--- src/rtl/fc_round_engine_if.sv ---
// Handshake and datapath bundle between the round engine, its controller and
// the external combinational round function.
interface fc_round_engine_if;
  logic          start;
  logic [63:0]   pt;
  logic [127:0]  key;
  logic [63:0]   rf_in;
  logic [63:0]   rf_out;
  logic          last_round;
  logic          busy;
  logic          done;
  logic [63:0]   ct;

  modport master (
    output start, pt, key, rf_out,
    input  rf_in, last_round, busy, done, ct
  );

  modport slave (
    input  start, pt, key, rf_out,
    output rf_in, last_round, busy, done, ct
  );
endinterface

--- src/rtl/fc_round_engine.sv ---
// Iterative 64-bit round engine: holds the cipher state, sequences NROUNDS
// keyed rounds around an external round function and emits a done pulse.
module fc_round_engine #(
  parameter int NROUNDS = 10,
  parameter int ROT     = 5
) (
  input  logic          clk,
  input  logic          rst_n,
  fc_round_engine_if.slave bus
);

  localparam int ROT_M = ROT % 64;

  typedef enum logic {IDLE, RUN} state_e;

  state_e       state_q, state_d;
  logic [63:0]  st_q;
  logic [3:0]   round_q;
  logic [63:0]  k0_q, k1_q;
  logic [63:0]  ct_q;
  logic         done_q;
  logic         busy;
  logic         final_rnd;
  logic [63:0]  rk;

  // Fixed one-step rotation; the schedule advances a half by ROT each use.
  function automatic logic [63:0] rotl_step(input logic [63:0] x);
    return (x << ROT_M) | (x >> (64 - ROT_M));
  endfunction

  always_ff @(posedge clk or negedge rst_n) begin
    if (!rst_n) state_q <= IDLE;
    else        state_q <= state_d;
  end

  always_comb begin
    state_d = state_q;
    case (state_q)
      IDLE: if (bus.start) state_d = RUN;
      RUN:  if (final_rnd) state_d = IDLE;
      default: state_d = IDLE;
    endcase
  end

  always_comb begin
    busy      = (state_q == RUN);
    final_rnd = busy && (round_q == 4'(NROUNDS));
  end

  // Odd rounds draw from the K1 half, even rounds from the K0 half.
  assign rk = (round_q[0] ? k1_q : k0_q) ^ {60'h0, round_q};

  always_ff @(posedge clk or negedge rst_n) begin
    if (!rst_n) begin
      st_q    <= '0;
      round_q <= '0;
      k0_q    <= '0;
      k1_q    <= '0;
      ct_q    <= '0;
      done_q  <= 1'b0;
    end else begin
      done_q <= 1'b0;
      if (!busy) begin
        if (bus.start) begin
          // Round 0 consumes K0 unrotated, so K0 is stored already advanced.
          st_q    <= bus.pt ^ bus.key[127:64];
          k0_q    <= rotl_step(bus.key[127:64]);
          k1_q    <= bus.key[63:0];
          round_q <= 4'd1;
        end
      end else begin
        st_q    <= bus.rf_out ^ rk;
        round_q <= round_q + 4'd1;
        if (round_q[0]) k1_q <= rotl_step(k1_q);
        else            k0_q <= rotl_step(k0_q);
        if (final_rnd) begin
          ct_q   <= bus.rf_out ^ rk;
          done_q <= 1'b1;
        end
      end
    end
  end

  assign bus.rf_in      = st_q;
  assign bus.busy       = busy;
  assign bus.last_round = final_rnd;
  assign bus.done       = done_q;
  assign bus.ct         = ct_q;

endmodule

--- src/flat_wrapper.sv ---
// flat-port wrapper written by rule: the top's interface ports become plain ports
module fc_round_engine_flat 
#(
  parameter int NROUNDS = 10,
  parameter int ROT     = 5
)
  (clk, rst_n, bus_start, bus_pt, bus_key, bus_rf_out, bus_rf_in, bus_last_round, bus_busy, bus_done, bus_ct);
  fc_round_engine_if bus_i ();
  input  logic clk;
  input  logic rst_n;
  input wire logic [$bits(bus_i.start)-1:0] bus_start;
  input wire logic [$bits(bus_i.pt)-1:0] bus_pt;
  input wire logic [$bits(bus_i.key)-1:0] bus_key;
  input wire logic [$bits(bus_i.rf_out)-1:0] bus_rf_out;
  output wire logic [$bits(bus_i.rf_in)-1:0] bus_rf_in;
  output wire logic [$bits(bus_i.last_round)-1:0] bus_last_round;
  output wire logic [$bits(bus_i.busy)-1:0] bus_busy;
  output wire logic [$bits(bus_i.done)-1:0] bus_done;
  output wire logic [$bits(bus_i.ct)-1:0] bus_ct;
  assign bus_i.start = bus_start;
  assign bus_i.pt = bus_pt;
  assign bus_i.key = bus_key;
  assign bus_i.rf_out = bus_rf_out;
  assign bus_rf_in = bus_i.rf_in;
  assign bus_last_round = bus_i.last_round;
  assign bus_busy = bus_i.busy;
  assign bus_done = bus_i.done;
  assign bus_ct = bus_i.ct;
  fc_round_engine #(.NROUNDS(NROUNDS), .ROT(ROT)) u_core (.clk(clk), .rst_n(rst_n), .bus(bus_i));
endmodule
--- config.mk ---
export PLATFORM = asap7
export DESIGN_NAME = fc_round_engine_flat
export DESIGN_NICKNAME = d
export VERILOG_FILES = /design/src/rtl/fc_round_engine_if.sv /design/src/rtl/fc_round_engine.sv /design/src/flat_wrapper.sv
export SDC_FILE = /design/constraint.sdc
export NUM_CORES = 1
export LEC_CHECK = 0
export BUFFER_PORTS_ARGS = -buffer_cell BUFx2_ASAP7_75t_R
export CORE_MARGIN = 1
export CORE_UTILIZATION = 40
export CORNER = WC
export DETAILED_ROUTE_END_ITERATION = 8
export GPL_ROUTABILITY_DRIVEN = 0
export SLEW_MARGIN = 25
export SYNTH_ARGS = -nofsm -noshare
export SYNTH_HDL_FRONTEND = slang
export SYNTH_SLANG_ARGS = --single-unit
--- constraint.sdc ---
# times in ps, capacitances in fF
create_clock -name clk -period 410 [get_ports clk]
set_input_delay 61.5 -clock clk [delete_from_list [all_inputs] [get_ports clk]]
set_output_delay 61.5 -clock clk [all_outputs]
set_load 2 [all_outputs]
# [Word level (Yosys, flattened, before mapping)]
# Cells that the tools add are included.
# Widths: inputs -> output; s select.
[classes] addsub=1 multipliers=0 n_div=0 magnitude_cmp=0 eq_ne=3 shift=0 muxes=16 bitwise_logic=7 n_reduce_logical=5
[ops] cell="$mux 64" n=9
[ops] cell="$or 64x5->64" n=3
[ops] cell="$xor 64x64->64" n=2
[ops] cell="$xor 64x4->64" n=1
[ops] cell="$mux 4" n=2
[ops] cell="$reduce_and 2->1" n=3
[ops] cell="$add 4x1->4 const B" n=1
[ops] cell="$eq 4x4->1 const B" n=1
[ops] cell="$mux 1" n=4
[ops] cell="$ne 2x2->1 const B" n=2
[ops] cell="$pmux 1 s2" n=1
[ops] cell="$reduce_bool 2->1" n=1
[ops] cell="$logic_and 1x1->1" n=1
[ops] cell="$not 1->1" n=1
[word_totals] register_bits=262 latch_bits=0 mem_bits_rw=0 mem_bits_ro=0 in_bits=259 wordCells=39 mem_count=0

# [Logic depth before layout (Yosys ltp)]
# Gate-level depths: netlist (run 1).
[depth] word_depth=4 depth_mapped=7 depth_no_buf=4

# [Worst setup path after synthesis (run 1)]
# No wires, ideal clock.
[synth_timing] path_kind="register -> register" from="register u_core.state_q, in the netlist u_core.bus.busy" to="register u_core.ct_q[10], in the netlist u_core.bus.ct[10]" setup_time_ps=34.0 t_arrival_ps=353.4 required_ps=376.0 path_slack_ps=22.5 path_stages_with_launch=7 path_buffers=3 synth_period_minus_slack_ps=387.5 path_cell_list="DFFASRHQNx1 -> BUFx4f -> OR5x1 -> BUFx6f -> BUFx12f -> NAND2x1 -> OA21x2"
[synth_between] elab_chain_len=2
[synth_rtl] item="start, declared" line="fc_round_engine.sv:16" source="state_e state_q, state_d;"
[synth_rtl] item="start signal, assigned" line="fc_round_engine.sv:33" source="else state_q <= state_d;"
[synth_rtl] item="$logic_and 1x1->1" line="fc_round_engine.sv:47" source="final_rnd = busy && (round_q == 4'(NROUNDS));"
[synth_rtl] item="$reduce_and 2->1 (no line) (*)"
[synth_rtl] item="end signal, assigned" line="fc_round_engine.sv:77" source="ct_q <= bus.rf_out ^ rk;"
[synth_rtl] item="end, declared" line="fc_round_engine.sv:20" source="logic [63:0] ct_q;"
# Mark *: on every way between the ends. The rest lies on a longest branch, timed or not.
# A chain may end at the register's enable or synchronous reset.

# [Final worst setup path (run 1)]
[layout_timing] from="register u_core.state_q, in the netlist u_core.bus.busy" to="output port bus_last_round"
[layout_between] elab_chain_len=1
[layout_rtl] item="$logic_and 1x1->1" line="fc_round_engine.sv:47"
[layout_rtl] item="end, declared" line="flat_wrapper.sv:16" source="output wire logic [$bits(bus_i.last_round)-1:0] bus_last_round;"
# No other way between the ends.

==> qor.yml, run 1 <==
outcome: "complete, but fails checks"
violations: "setup timing"
wl_per_cell_um: 2.77
grt_overflow: 0
hold_class: "input port to register"
clk_path_buf_depth: 3
chipWidth_um: 25.7
power.density_mw_per_mm2: 13800
synth_top_area_share_pct: 44.3
grt_pass1_vias: 16528
routed_wl_mm: 7.01
route.detailed.drc: 0
start_kind: "register"
worst_slew_pin_slew_ps: 182
dpl_cell_area_um2: 267
netlist_top_cells_count: "290 x NAND2x1, 262 x DFFASRHQNx1, 160 x OA211x2"
critPathRequiredTime_ps: 349
core.rowCount: 87
drive_gt1_share_pct: 49.1
vias_per_cell: 7.28
crit_path_end_kind: "primary output"
synth_area_um2: 224
timing.fmax_mhz: 2160
yosys_warnings: 1
cts-buffers-inserted: 17
ctsRootBufferMaster: "BUFx8"
htree_levels: 1
first_iter_violations: 400
final_area_um2: 306
fin_nets: 2603
relSlewSlack_pct: 43.1
synthTopCellsByArea: "DFFASRHQNx1 44%, NAND2x1 11%, XNOR2x2 9.0%"
synth_area_per_cell_um2: 0.147
fp.dieH_um: 25.7
setup_slack_ps: -53.9
io_pins: 390
synthFlopType: "DFFASRHQNx1"
setup_viol: 233
die_area_um2: 659
insertion_delay_ps: 123
seq_area_frac_synth_pct: 44.3
globalRouteTotalUtil_pct: 11.9
place_worst_setup_slack_ps: -14.3
period_needed_ps: 464
yosysTopAreaCell: "DFFASRHQNx1"
port_buffers: 389
hold_violations: 0
rsz0062_at_grt: "true"
report.final.slew_viol_count: 0
core_area_um2: 554
path_clk_slew_ps: 22
drv_cap: 0
critPathKind: "register to primary output"
ys_ff_latch: 262
ant_nets: 0
grt_max_degree: 66
period_share_pct: 113
vias: 18400
finalPower_mw: 4.22
fin_skew_ps: 11.4
synth_most_common_cell: "NAND2x1"
setup-tns-final_ps: -6178
synthCells: 1528
final_cells: 2526
leakage_nw: 3580
clock_sinks: 262
vdd_ir_drop_max_mv: 5.43
grt_pass1_wl_mm: 9.88
yosysUniqueCellTypes: 28
critPathArrivalTime_ps: 402
drt-pass1-iter-count: 6
n_antenna_cell: 0
dp_hpwl_mm: 4.62
worstPathMaxFanout: 2
ys_async_sr_fraction_pct: 100
initial_utilization_pct: 40.4
area_delta_synth_final_pct: 36.4
dp_cells: 2313
cts_tree: "built"
==> cell type report <==
type                            instances  area (um2)
Fill cell                            2888         249
Timing Repair Buffer                  647        65.8
Sequential cell                       262        99.3
Clock buffer                           24        5.96
Multi-Input combinational cell       1019         112
Tie cell                              262        11.5
Inverter                              135        6.07
Clock inverter                          3       0.233
Tap cell                              174        5.07
==> state kept, by name, indices dropped and copies added, names as in the netlist <==
name              count
u_core.bus.busy       1
u_core.bus.ct        64
u_core.bus.done       1
u_core.bus.rf_in     64
u_core.k0_q          64
u_core.k1_q          64
u_core.round_q        4
==> what timing repair did <==
| item | CTS | global route |
|---|---|---|
| pin swaps | 11 | 42 |
| endpoints found under the hold margin | 114 | 14 |
| endpoints found under the setup margin | 125 | 253 |
| hold buffers | 67 | 14 |
| gates cloned | 31 | 29 |
| setup buffers | 30 | 23 |
==> placed cells by master (no fill, tap or decap), types with 97 or more instances in the layout <==
| cell | instances |
|---|---|
| OA21x2 | 97 |
| OA211x2 | 160 |
| XNOR2x2 | 126 |
| BUFx2 | 492 |
| AO21x1 | 127 |
| NAND2x1 | 272 |
| DFFASRHQNx1 | 262 |
| AOI21x1 | 129 |
| INVx1 | 131 |
| TIEHIx1 | 262 |
==> kinds of logic after synthesis <==
family | after synthesis | share of synthesized area, %
AO/OA/AOI/OAI | 520 | 24.9
AND/OR/NAND/NOR | 366 | 14.3
flip-flops | 262 | 44.3
buffers and inverters | 248 | 6.98
XOR/XNOR | 131 | 9.41
other | 1 | 0.0195
==> per-stage QoR <==
step / util, % / hold slack, ps
after detailed placement: 48.2 / 85.4
after global routing: 55.1 / 0.505
final: 55.1 / 2.82
after global placement: 48.2 / 85.0
after floorplan: - / 33.3
after CTS: 52.7 / 0.000749
==> layer usage <==
| metal | routed length [um] | part of all wire [%] | track usage (%) |
|---|---|---|---|
| M2 | 2730 | 39 | 28.9 |
| M3 | 3290 | 47 | 23.4 |
| M4 | 742 | 11 | 3.14 |
| M5 | 245 | 3.5 | 2.87 |
| M6 | 0 | 0 | 0 |
| M7 | 0 | 0 | 0 |
==> where the power goes <==
group          internal [mW]  leakage [nW]  total [mW]  switching, mW
logic                   1.35          2750        2.45           1.10
clock network          0.237           129       0.450          0.213
registers               1.06           697        1.32          0.256
total                   2.65          3580        4.22           1.57
==> final timing paths <==
check | from | endpoint | slack [ps] | cells after the start
min in group asynchronous | rst_n | u_core.bus.ct[43]$_DFFE_PN0P_ | 4 | 3
max | u_core.bus.busy$_DFF_PN0_ | bus_last_round | -54 | 5
max in group asynchronous | rst_n | u_core.k0_q[55]$_DFFE_PN0P_ | 322 | 3
min | bus_key[26] | u_core.k1_q[26]$_DFFE_PN0P_ | 3 | 4
min reg2reg | u_core.k0_q[47]$_DFFE_PN0P_ | u_core.k0_q[47]$_DFFE_PN0P_ | 86 | 1
max reg2reg | u_core.bus.busy$_DFF_PN0_ | u_core.bus.ct[40]$_DFFE_PN0P_ | -54 | 9
==> worst max-delay path, cell delays in order (launching register included) <==
cell         delay (ps)
DFFASRHQNx1          93
BUFx3                38
OR5x1                76
BUFx6f               37
INVx4                12
BUFx6f               22
Note: power is estimated with default switching activity, not from simulation.
==> run 2, diff against run 1 <==
--- a/config.mk
+++ b/config.mk
@@ -6,11 +6,13 @@
 export NUM_CORES = 1
 export LEC_CHECK = 0
 export BUFFER_PORTS_ARGS = -buffer_cell BUFx2_ASAP7_75t_R
-export CORE_MARGIN = 1
-export CORE_UTILIZATION = 40
+export CAP_MARGIN = 20
+export CORE_MARGIN = 1.5
+export CORE_UTILIZATION = 55
 export CORNER = WC
 export DETAILED_ROUTE_END_ITERATION = 8
 export GPL_ROUTABILITY_DRIVEN = 0
+export PLACE_DENSITY = 0.82
 export SLEW_MARGIN = 25
 export SYNTH_ARGS = -nofsm -noshare
 export SYNTH_HDL_FRONTEND = slang
==> run 2 against run 1 <==
Compared with the run above:
- the run still ends with setup timing unresolved
- setup slack got worse by 28 ps
- sequential share of layout area fell by 0.34 points
- critical path depth did not move
- maximum frequency fell by 5.7%
- die area fell by 18%
- register-to-register slack barely moved
- largest power group unchanged
- highest routed layer is now M7
==> qor.yml, run 2 (synthesis results as in run 1) <==
outcome: "complete, but fails checks"  # unchanged
violations: "setup timing"  # unchanged
drive_gt1_share_pct: 53.4  # was 49.1%
min_path_cells: 5  # was 4
dp_hpwl_mm: 4.55  # was 4.62 mm
ant_nets: 0  # unchanged
critPathKind: "register to primary output"  # unchanged
io_pins: 390  # unchanged
grt_overflow: 0  # unchanged
n_antenna_cell: 0  # unchanged
core.rowCount: 74  # was 87
worst_path_dominant_cell_family: "buffers and inverters"  # unchanged
fin_skew_ps: 12.4  # was 11.4 ps
busiest_layer: "M2"  # unchanged
fin_nets: 2839  # was 2603
gr-usage-m4_pct: 4.42  # was 3.14%
finalPower_mw: 3.99  # was 4.22 mW
m3_usage_pct: 31.0  # was 23.4%
fp.dieH_um: 23.2  # was 25.7 um
m2_usage_pct: 31.7  # was 28.9%
crit_top_cell: "BUFx6f"  # unchanged
start_kind: "register"  # unchanged
final_cells: 2751  # was 2526
worstPathMaxFanout: 2  # unchanged
relSlewSlack_pct: 40.2  # was 43.1%
drv_cap: 0  # unchanged
cts-buffers-inserted: 31  # was 17
grt_max_degree: 102  # was 66
clk_path_buf_depth: 3  # unchanged
initial_utilization_pct: 55.7  # was 40.4%
port_buffers: 389  # unchanged
core_area_um2: 402  # was 554 um2
worst_r2r_startpoint: "u_core.bus.busy$_DFF_PN0_"  # unchanged
grt_pass1_wl_mm: 10.1  # was 9.88 mm
grt_pass1_vias: 18142  # was 16528
crit_path_top_delay_cell: "DFFASRHQNx1"  # unchanged
cts_tree: "built"  # unchanged
place_worst_setup_slack_ps: -12.1  # was -14.3 ps
route.detailed.drc: 0  # unchanged
htree_levels: 1  # unchanged
critPathArrivalTime_ps: 431  # was 402 ps
mostFrequentLayoutCell: "BUFx2"  # unchanged
clock_sinks: 262  # unchanged
rsz0062_at_grt: "true"  # unchanged
vias: 19991  # was 18400
critPathRequiredTime_ps: 349  # about the same
leakage_nw: 3180  # was 3580 nW
power.density_mw_per_mm2: 12900  # was 13800 mW/mm2
worstReg2RegEnd: "u_core.k0_q[56]$_DFFE_PN0P_"  # was u_core.bus.ct[40]$_DFFE_PN0P_
drt-pass1-iter-count: 4  # was 6
report.final.slew_viol_count: 0  # unchanged
wl_per_cell_um: 2.55  # was 2.77 um
crit_chain: "INVx1, OR5x1, BUFx6f, INVx3, BUFx6f"  # was BUFx3, OR5x1, BUFx6f, INVx4, BUFx6f
setup_viol: 197  # was 233
vdd_ir_drop_max_mv: 6.99  # was 5.43 mV
rrSetupSlack_ps: -54  # about the same
die_area_um2: 537  # was 659 um2
insertion_delay_ps: 155  # was 123 ps
ctsRootBufferMaster: "BUFx4"  # was BUFx8
layout_common_cells: "806 x BUFx2, 285 x NAND2x1, 262 x DFFASRHQNx1, 262 x TIEHIx1, 160 x OA211x2"  # was 492 x BUFx2, 272 x NAND2x1, 262 x DFFASRHQNx1, 262 x TIEHIx1, 160 x OA211x2
critPathMaxStageDelay_ps: 89  # was 93 ps
final_area_um2: 309  # was 306 um2
hold_violations: 0  # unchanged
first_iter_violations: 561  # was 400
ff2ff_path_depth: 8  # was 9
path_clk_slew_ps: 24  # was 22 ps
fillers: 1631  # was 2888
worst_slew_pin_slew_ps: 191  # was 182 ps
crit_buf_inv: 4  # unchanged
dpl_cell_area_um2: 265  # was 267 um2
period_share_pct: 120  # was 113%
setup-tns-final_ps: -5403  # was -6178 ps
hp-start: "bus_key[77]"  # was bus_key[26]
hold_slack_ps: 7.05  # was 2.82 ps
vias_per_cell: 7.27  # was 7.28
period_needed_ps: 492  # was 464 ps
globalRouteTotalUtil_pct: 14.7  # was 11.9%
dp_cells: 2274  # was 2313
crit_path_end_kind: "primary output"  # unchanged
routed_wl_mm: 7.03  # was 7.01 mm
fin_util_pct: 76.7  # was 55.1%
timing.fmax_mhz: 2030  # was 2160 MHz
holdPathEnd: "u_core.k0_q[18]$_DFFE_PN0P_"  # was u_core.k1_q[26]$_DFFE_PN0P_
hold_class: "input port to register"  # unchanged
chipWidth_um: 23.2  # was 25.7 um
area_delta_synth_final_pct: 37.9  # was 36.4%
setup_slack_ps: -82.0  # was -53.9 ps
## run 2: cell count changes in the layout (fill, tap and decap cells not counted), moves of 5 or more
cell	previous run	this run
BUFx10	2	7
BUFx3	22	13
BUFx2	492	806
AND2x2	46	65
BUFx16f	16	2
BUFx8	7	39
NAND2x2	18	5
AND2x4	20	1
BUFx6f	42	30
NAND2x1	272	285
BUFx12f	72	12
## run 2: cell type report
cell class | instances | area, um2 | area share (%)
timing repair buffer | 870 | 69.6 | 22.5
inverter | 135 | 6.04 | 1.95
tap | 148 | 4.32 | 1.40
multi-input combinational | 1018 | 110 | 35.5
clock buffer | 55 | 8.50 | 2.75
sequential | 262 | 99.3 | 32.2
clock inverter | 1 | 0.0729 | 0.0236
tie | 262 | 11.5 | 3.71
## run 2: where the power goes
| group | internal, mW | switching (mW) | total (mW) |
|---|---|---|---|
| Clock | 0.306 | 0.215 | 0.520 |
| Combinational | 1.12 | 1.04 | 2.15 |
| Sequential | 1.06 | 0.252 | 1.31 |
| Total | 2.48 | 1.50 | 3.99 |
## run 2: how the worst max path moves through the flow
stage,start,to,slack (ps),cells after the start
after floorplan,u_core.bus.busy$_DFF_PN0_,u_core.bus.ct[10]$_DFFE_PN0P_,23,6
after global placement,u_core.round_q[0]$_DFFE_PN0P_,u_core.k0_q[22]$_DFFE_PN0P_,-6,5
after detailed placement,u_core.bus.busy$_DFF_PN0_,u_core.k0_q[1]$_DFFE_PN0P_,-12,6
after CTS,u_core.round_q[0]$_DFFE_PN0P_,bus_last_round,-88,5
after global routing,u_core.round_q[2]$_DFFE_PN0P_,bus_last_round,-103,5
final,u_core.round_q[2]$_DFFE_PN0P_,bus_last_round,-82,5
## run 2: worst min-delay path, cell delays in order
cell     delay, ps
BUFx2           24
BUFx2           33
NAND2x1         18
OA211x2         35
AOI21x1         12
## run 2: what timing repair did
| action | 4_1_cts | 5_1_grt |
|---|---|---|
| hold buffers | 361 | 30 |
| setup buffers | 5 | 12 |
| pin swaps | 2 | 6 |
| gates cloned | 0 | 14 |
| setup endpoints to repair | 125 | 234 |
| endpoints found under the hold margin | 307 | 33 |
## run 2: layer usage
| metal | up-vias | wire length, um |
|---|---|---|
| M7 | - | 1 |
| M6 | 4 | 2 |
| M5 | 4 | 358 |
| M4 | 324 | 1090 |
| M3 | 2074 | 3520 |
| M2 | 10698 | 2060 |
| M1 | 6887 | - |
